### config.mk
export PLATFORM = ihp-sg13g2
export DESIGN_NAME = pipe_skid_stage
export DESIGN_NICKNAME = d
export VERILOG_FILES = /design/src/rtl/pipe_skid_stage.sv
export SDC_FILE = /design/constraint.sdc
export NUM_CORES = 1
export LEC_CHECK = 0
export ABC_CLOCK_PERIOD_IN_PS = 2600
export BUFFER_PORTS_ARGS = -buffer_cell sg13g2_buf_4
export CAP_MARGIN = 20
export CORE_ASPECT_RATIO = 1.25
export CORE_MARGIN = 24
export CORE_UTILIZATION = 46
export DETAILED_ROUTE_END_ITERATION = 6
export PLACE_DENSITY_LB_ADDON = 0.1
export SLEW_MARGIN = 20
export SYNTH_ARGS = -nofsm -noshare
export SYNTH_HDL_FRONTEND = slang
export SYNTH_SLANG_ARGS = --single-unit
### constraint.sdc
create_clock -name clk -period 2.6 [get_ports clk]
set_input_delay 0.39 -clock clk [delete_from_list [all_inputs] [get_ports clk]]
set_output_delay 0.39 -clock clk [all_outputs]
set_load 0.1 [all_outputs]
### src/rtl/pipe_skid_stage.sv
// Pipeline boundary register with a valid/ready handshake and a two-entry skid buffer.
// in_ready depends only on registered state, flush and rst, so downstream stalls never form a combinational path upstream.
module pipe_skid_stage #(
  // Default packing MSB..LSB: pc_branch[31:0], alu_zero, alu_result[31:0], read_data2[31:0], reg_dest[4:0]
  parameter int unsigned DATA_W     = 102,
  parameter bit          CLEAR_DATA = 1'b1
) (
  input  logic              clk,
  input  logic              rst,
  input  logic              flush,
  input  logic              in_valid,
  output logic              in_ready,
  input  logic [DATA_W-1:0] in_data,
  output logic              out_valid,
  input  logic              out_ready,
  output logic [DATA_W-1:0] out_data,
  output logic [1:0]        count
);

  // State encoding is {main_v, skid_v}; 2'b01 is illegal.
  localparam logic [1:0] EMPTY = 2'b00;
  localparam logic [1:0] ONE   = 2'b10;
  localparam logic [1:0] FULL  = 2'b11;

  logic              main_v_q, main_v_d;
  logic              skid_v_q, skid_v_d;
  logic [DATA_W-1:0] main_q,   main_d;
  logic [DATA_W-1:0] skid_q,   skid_d;
  logic              push, pop;

  assign in_ready  = !skid_v_q && !flush && !rst;
  assign out_valid = main_v_q;
  assign out_data  = main_q;
  assign count     = {1'b0, main_v_q} + {1'b0, skid_v_q};
  assign push      = in_valid && in_ready;
  assign pop       = main_v_q && out_ready;

  always_comb begin
    main_v_d = main_v_q;
    skid_v_d = skid_v_q;
    main_d   = main_q;
    skid_d   = skid_q;
    if (rst) begin
      main_v_d = 1'b0;
      skid_v_d = 1'b0;
      main_d   = '0;
      skid_d   = '0;
    end else if (flush) begin
      // A pop in this cycle has already completed; only the held entries are discarded.
      main_v_d = 1'b0;
      skid_v_d = 1'b0;
      if (CLEAR_DATA) begin
        main_d = '0;
        skid_d = '0;
      end
    end else begin
      unique case ({main_v_q, skid_v_q})
        EMPTY: begin
          if (push) begin
            main_v_d = 1'b1;
            main_d   = in_data;
          end
        end
        ONE: begin
          if (push && pop) begin
            main_d = in_data;
          end else if (push) begin
            skid_v_d = 1'b1;
            skid_d   = in_data;
          end else if (pop) begin
            main_v_d = 1'b0;
          end
        end
        FULL: begin
          // in_ready is low here, so the only move is draining skid into main.
          if (pop) begin
            main_d   = skid_q;
            skid_v_d = 1'b0;
          end
        end
        default: begin
          main_v_d = 1'b0;
          skid_v_d = 1'b0;
        end
      endcase
    end
  end

  always_ff @(posedge clk) begin
    main_v_q <= main_v_d;
    skid_v_q <= skid_v_d;
    main_q   <= main_d;
    skid_q   <= skid_d;
  end

endmodule

* After elaboration in Yosys (flattened, before gate mapping)
Cells that the tools add are included.
** Storage, ports and cells
- Register bits after elaboration :: 206
- Bits of input ports :: 107
- Output and inout bits :: 106
** Cells by class
- Add/sub/neg operators :: 1
- Equal/unequal tests :: 9
- Muxes and demuxes :: 11
- Bitwise gates (word level) :: 3
- Reductions and logical operators :: 15
** Operators by type and width (number)
- two-way mux 102 bit :: 3
- case mux 102 bit (3 select lines) :: 1
- inequality test 2 bit, second input constant :: 7
- AND reduction 4 bit :: 2
- case mux 1 bit (3 select lines) :: 2
- logical AND 1 bit :: 5
- two-way mux 1 bit :: 5
- AND reduction 5 bit :: 1
- equality test 2 bit, second input constant :: 2
- zero test 1 bit :: 3
- NOT 1 bit :: 3
- AND reduction 3 bit :: 1
- nonzero test 3 bit :: 1
- adder 1 x 1 -> 2 bit :: 1
- zero test 2 bit :: 1
- OR reduction 2 bit :: 1

* Longest topological paths before layout
Gate-level depths: netlist (run 1).
- Depth in word-level cells :: 7
- Mapped depth :: 9

* Worst setup path after synthesis (run 1)
OpenSTA, ideal clock, no wires.
- Path kind :: input to output
- From :: in rst
- To :: out in_ready
- Arrival time :: 1.333 ns
- Slack :: 0.877 ns
- Stages on the path :: 4
- Cell sequence :: or2_1 -> buf_4 -> buf_1 -> nor2_1
** Between the ends
- Cells in the longest elaborated chain, start to end :: 2
** RTL lines
- from (decl) :: line 9 : input logic rst,
- zero test 1 bit :: line 31 : assign in_ready = !skid_v_q && !flush && !rst;
- logical AND 1 bit :: line 31
- to (decl) :: line 12 : output logic in_ready,
Every way passes these cells.

* Final worst setup path (run 1)
- From :: reg skid_v_q
- To :: out count[1]
** Between the ends
- Cells in the longest elaborated chain, start to end :: 1
** RTL lines
- from (decl) :: line 26 : logic skid_v_q, skid_v_d;
- from (signal assigned) :: line 91 : skid_v_q <= skid_v_d;
- adder 1 x 1 -> 2 bit :: line 34 : assign count = {1'b0, main_v_q} + {1'b0, skid_v_q};
- to (decl) :: line 17 : output logic [1:0] count
Every way passes these cells.

==> out/metrics.yaml, run 1 <==
run_status:
  status: "complete, no violations"
finish:
  layout.cells.non_filler: 1548
  num_antenna_cells: 0
  seq_area_mm2: 0.0101
  fin_nets: 1654
  fin_area_mm2: 0.0245
  area_growth_pct: 30.7
  multi_input_area_mm2: 0.00721
  drive_above_1_share_pct: 16.7
  fillers: 2086
critical_path:
  critPathSlowestCell: "nand2_1"
  cpPeakStageDelay_ps: 320
  path_max_fanout: 8
  worstSetupEndpointType: "primary output"
  cp.arrival_ps: 1390
  crit_required_ps: 2210
  critical_path_class: "flip-flop to primary output"
  cp_cell_sequence: "nand2_1, buf_1, inv_1, buf_4"
  start_kind: "flip-flop"
clock_network:
  numCtsBuffers: 31
  cts_resized: 0
  post-cts-setup-buffers: 0
  clockBufferDepth: 3
  hold_buffers: 0
  htreeDepth: 2
  clk_pin_slew_ps: 30
  cts_tree: "done"
  clk_latency_ps: 300
  clock-sinks: 206
  cts_root_buf: "buf_8"
sta:
  fin_crit_sh_pct: 68.3
  tightest_slew_ps: 309
  rsz0062_at_grt: "false"
  fin_crit_ps: 1780
  setup_slack_ps: 825
  relSlewSlack_pct: 87.7
  fmax_mhz: 563
  skew_ps: 5.67
  slew_violations: 0
  fanout_violations: 0
  setup_viol: 0
  fin_setup_tns_ps: 0
  hold_viol: 0
floorplanning:
  coreArea_mm2: 0.0395
  chipHeight_um: 273
  io_pins: 213
  initial_core_util_pct: 47.4
  chipWidth_um: 228
  taps: 0
  dieArea_mm2: 0.0625
  num_rows: 58
detailed_routing:
  drt-pass1-iter-count: 4
  viasPerCell: 5.50
  ant_nets: 0
  wl_mm: 39.8
  drc: 0
  drt_iter0_drc: 406
  metal4WireLength_um: 551
  dr_total_vias: 8518
  metal3_length_mm: 18.5
  wl_metal2_mm: 20.8
  wire_per_inst_um: 25.7
  highest_layer: "Metal4"
yosys:
  seq_area_frac_synth_pct: 53.9
  yosysWarnings: 1
  ys_seq_elements: 206
  synth_area_mm2: 0.0187
  syn_inst: 1048
  synthDistinctLibCells: 24
  synth.avg_cell_area_um2: 17.8
job:
  drv_cap: 0
grt:
  grt_antenna_before_repair: 0
  grt_pass1_wl_mm: 60.0
  grt_max_degree: 9
  grt_pass1_vias: 8898
  gr-total-overflow: 0
  grt_use_total_pct: 8.34
power_and_ir_drop:
  power.density_mw_per_mm2: 302
  leakage_nw: 1080
  p_total_w: 0.00738
  vdd_drop_max_uv: 3630
placed_design:
  place_ws_ps: 723
  placedInstanceArea_mm2: 0.0231
  finalWeightedCongestion: 0.550
  dp.cells: 1514
  hpwl_mm: 32.6
  io_buffers: 212
worst_hold_path:
  hold_class: "input pin to flip-flop"
## worst paths after layout
check                            start                   endpoint  slack [ps]  depth (start not counted)
max              skid_v_q$_SDFFE_PP0P_                   count[1]         820                          4
min                        in_data[75]    skid_q[75]$_SDFFE_PP0P_         260                          3
max reg2reg      skid_v_q$_SDFFE_PP0P_   out_data[2]$_SDFFE_PP0P_         960                          6
min reg2reg  out_data[95]$_SDFFE_PP0P_  out_data[95]$_SDFFE_PP0P_         290                          2
## state kept, by name, indices dropped and copies added, names as in the netlist
register   flops
skid_v_q       1
out_data     102
skid_q       102
out_valid      1
## cells in the mapped netlist, drive strengths merged
cell    number  area share, %
a21o         1          0.068
a21oi      103            5.0
and2         2          0.097
buf        108            7.4
dfrbpq     206             54
inv          2          0.058
mux2       102            9.9
nand2      307             12
nand2b       3           0.17
nand4      102            5.9
nor2         3           0.14
nor3         2           0.14
o21ai      103            5.0
or2          1          0.048
or3          1          0.068
tiehi        1          0.039
xor2         1          0.078
## cell type report
class / count / share of cell area [%]
Timing Repair Buffer: 369 / 17.4
Multi-Input combinational cell: 731 / 29.5
Sequential cell: 206 / 41.3
Inverter: 2 / 0.0445
Clock buffer: 33 / 5.68
Clock inverter: 1 / 0.0297
Tie cell: 206 / 6.11
## stage by stage
| stage | util (%) | hold slack, ps |
|---|---|---|
| after floorplan | - | 277 |
| after global placement | 58.4 | 285 |
| after detailed placement | 58.4 | 289 |
| after CTS | 62.0 | 234 |
| after global routing | 62.0 | 232 |
| final | 62.0 | 259 |
## kinds of logic after synthesis
family          count (synthesis)  share of synthesized area (%)
buf+inv                       110                           7.48
compound gates                207                           10.1
simple gates                  421                           18.5
xor+xnor                        1                         0.0776
flops                         206                           53.9
other cells                     1                         0.0388
mux                           102                           9.89
## metal layers
layer	vias up	GRT usage, %
Metal5	-	0
Metal1	4587	-
Metal4	0	0.191
Metal3	101	13.8
Metal2	3830	20.0
## power breakdown
part           switching [W]  internal, W
Clock               0.000915      0.00170
Sequential         0.0000101      0.00433
Combinational       0.000267     0.000168
Total                0.00119      0.00619
## layout by cell type, fill, tap and decap left out, types with 2 or more instances in the layout
cell type / synthesis / routed
dfrbpq_1: 206 / 206
a21oi_1: 103 / 103
nand2b_1: 2 / 2
o21ai_1: 103 / 103
buf_1: 34 / 148
buf_4: 21 / 213
nor2_1: 2 / 2
buf_2: 30 / 7
and2_1: 2 / 2
nand4_1: 102 / 102
buf_16: 1 / 28
mux2_1: 102 / 102
nand2_1: 307 / 307
tiehi: 1 / 206
buf_8: 22 / 6
inv_1: 2 / 2
## worst max-delay path: cells and delay by family (launching register included)
kind          cells  cell delay [ps]
buf+inv           3              480
flops             1              280
simple gates      1              320
No activity file was read; power rests on OpenSTA's default activity.
==> inputs of run 2 (changes only) <==
--- a/config.mk
+++ b/config.mk
@@ -5,7 +5,7 @@
 export SDC_FILE = /design/constraint.sdc
 export NUM_CORES = 1
 export LEC_CHECK = 0
-export ABC_CLOCK_PERIOD_IN_PS = 2600
+export ABC_CLOCK_PERIOD_IN_PS = 1600
 export BUFFER_PORTS_ARGS = -buffer_cell sg13g2_buf_4
 export CAP_MARGIN = 20
 export CORE_ASPECT_RATIO = 1.25
==> constraint.sdc (replaced) <==
create_clock -name clk -period 1.6 [get_ports clk]
set_input_delay 0.24 -clock clk [delete_from_list [all_inputs] [get_ports clk]]
set_output_delay 0.24 -clock clk [all_outputs]
set_load 0.1 [all_outputs]
==> run 2 against run 1 <==
Against the previous run:
- register-to-register slack worse by 690 ps
- clock skew about the same
- clock-buffer cell count unchanged
- wire length up 3.1%
- utilization up 1.1 points
==> out/metrics.yaml, run 2 (synthesized netlist as in run 1, its figures left out) <==
power_and_ir_drop:
  leakage_nw: 1070  # -1.3%
  combPwrFrac_pct: 6.1  # +0.2 points
  power.internal_w: 0.0101  # +63%
  power.density_mw_per_mm2: 483  # +60%
  switching_share_pct: 16.2  # +0.098 points
  vdd_drop_max_uv: 14700  # +300%
  clkPwrFrac_pct: 35.4  # about the same
  pwr-share-seq_pct: 58.6  # about the same
  p_sw_w: 0.00196  # +64%
floorplanning:
  initial_core_util_pct: 47.4  # unchanged
  chipWidth_um: 228  # unchanged
  dieArea_mm2: 0.0625  # unchanged
  coreArea_mm2: 0.0395  # unchanged
  taps: 0  # unchanged
  io_pins: 213  # unchanged
  chipHeight_um: 273  # unchanged
  num_rows: 58  # unchanged
clock_network:
  clockBufferDepth: 3  # unchanged
  cts_root_buf: "buf_8"
  numCtsBuffers: 31  # unchanged
  clock-sinks: 206  # unchanged
  cts_tree: "done"
  clk_pin_slew_ps: 30  # about the same
  htreeDepth: 2  # unchanged
  hold_buffers: 0  # unchanged
  clk_latency_ps: 300  # about the same
finish:
  num_antenna_cells: 0  # unchanged
  fin_nets: 1679  # +1.5%
  final_common_cell: "nand2_1"
  layout.cells.non_filler: 1573  # +1.6%
  area_growth_pct: 33.0
  drive_above_1_share_pct: 19.0  # +2.3 points
  seq_area_mm2: 0.0101  # about the same
  fillers: 2054  # -1.5%
  multi_input_area_mm2: 0.00721  # unchanged
  mostFrequentLayoutCells: "nand2_1 (307), buf_4 (223), tiehi (206)"
detailed_routing:
  metal4WireLength_um: 878  # +59%
  drt_iter0_drc: 361  # -11%
  drc: 0  # unchanged
  ant_nets: 0  # unchanged
  wire_per_inst_um: 26.1  # +1.5%
  viasPerCell: 5.46  # -0.79%
  metal3_length_mm: 18.9  # +2.1%
  dr_total_vias: 8587  # +0.81%
  wl_mm: 41.1  # +3.1%
  drt-pass1-iter-count: 5  # +1
  wl_metal2_mm: 21.3  # +2.5%
grt:
  grt_max_degree: 9  # unchanged
  grt_use_total_pct: 8.63  # +0.30 points
  grt_pass1_vias: 8968  # +0.79%
  grt_pass1_wl_mm: 61.9  # +3.1%
  gr-total-overflow: 0  # unchanged
  grt_antenna_before_repair: 0  # unchanged
sta:
  rsz0062_at_grt: "false"
  fin_setup_tns_ps: 0  # unchanged
  tightest_slew_ps: 344  # +34.4 ps
  hold_viol: 0  # unchanged
  fin_crit_ps: 1460
  setup_viol: 0  # unchanged
  fin_crit_sh_pct: 91.0
  whs_ps: 110  # -149 ps
  fmax_mhz: 687
  slew_violations: 0  # unchanged
  relSlewSlack_pct: 86.3  # -1.4 points
  skew_ps: 5.89  # +0.222 ps
  fanout_violations: 0  # unchanged
critical_path:
  start_kind: "flip-flop"
  critPathSlowestCell: "dfrbpq_2"
  critical_path_class: "flip-flop to primary output"
  cpPeakStageDelay_ps: 240  # -80 ps
  cp.arrival_ps: 1220  # -170 ps
  crit_required_ps: 1360  # -850 ps
  cp_cell_sequence: "nand2_1, buf_4, buf_4, buf_2, inv_1, buf_4"
  path_max_fanout: 8  # unchanged
  worstSetupEndpointType: "primary output"
  cpMostUsedCell: "buf_4"
worst_hold_path:
  hold_class: "input pin to flip-flop"
run_status:
  status: "complete, no violations"
placed_design:
  hpwl_mm: 33.6  # +2.8%
  io_buffers: 212  # unchanged
  dp.cells: 1539  # +1.7%
  finalWeightedCongestion: 0.547  # -0.62%
job:
  drv_cap: 0  # unchanged
run 2: changes by cell type in the layout (fill, tap and decap cells not counted):
| cell | previous run | this run |
|---|---|---|
| buf_4 | 213 | 223 |
| dfrbpq_1 | 206 | 204 |
| buf_1 | 148 | 134 |
| dfrbpq_2 | 0 | 2 |
| buf_2 | 7 | 29 |
| buf_16 | 28 | 29 |
| buf_8 | 6 | 12 |
run 2: cell type report:
type	instances	share of cell area, %
sequential	206	40.6
multi-input combinational	731	29.0
timing repair buffer	394	18.8
tie	206	6.01
clock buffer	33	5.58
inverter	2	0.0437
clock inverter	1	0.0292
run 2: timing repair:
action | in CTS | in global routing
setup buffers | 0 | 0
endpoints found under the setup margin | 1 | 1
resized for setup | 1 | 2
gates cloned | 0 | 0
run 2: routing by layer:
| layer | share of wire, % | global-route usage, % | vias to the layer above |
|---|---|---|---|
| Metal4 | 2.1 | 0.0142 | 0 |
| Metal1 | - | - | 4650 |
| Metal5 | 0 | 0 | - |
| Metal3 | 46 | 14.3 | 130 |
| Metal2 | 52 | 20.9 | 3807 |
run 2: worst max-delay path: cells and delay by family (launching register included):
family / cells / cell delay (ps)
buf+inv: 5 / 570
flops: 1 / 240
simple gates: 1 / 110
run 2: power groups by stage:
stage	Sequential (W)	Clock [W]	Combinational (W)
2_1_floorplan	0.00722	0	0.000307
3_3_place_gp	0.00710	0	0.000721
3_5_place_dp	0.00710	0	0.000725
4_1_cts	0.00704	0.00430	0.000729
5_1_grt	0.00704	0.00448	0.000794
6_report	0.00705	0.00426	0.000730
run 2: final timing paths:
check	start	end	slack [ps]	cells after the start
max	skid_v_q$_SDFFE_PP0P_	count[1]	140	6
min	in_data[46]	skid_q[46]$_SDFFE_PP0P_	110	3
max reg2reg	skid_v_q$_SDFFE_PP0P_	skid_q[62]$_SDFFE_PP0P_	270	6
min reg2reg	out_data[41]$_SDFFE_PP0P_	out_data[41]$_SDFFE_PP0P_	290	2
run 2: through the flow:
step	total power, W	utilization (%)	setup WS, ps	instance area [um^2]
floorplan	0.00753	-	70.9	20200
finish	0.0120	63.1	143	24900
detailed placement	0.00783	59.5	150	23500
global route	0.0123	63.1	45.2	24900
CTS	0.0121	63.1	12.3	24900
global placement	0.00783	59.5	175	23500
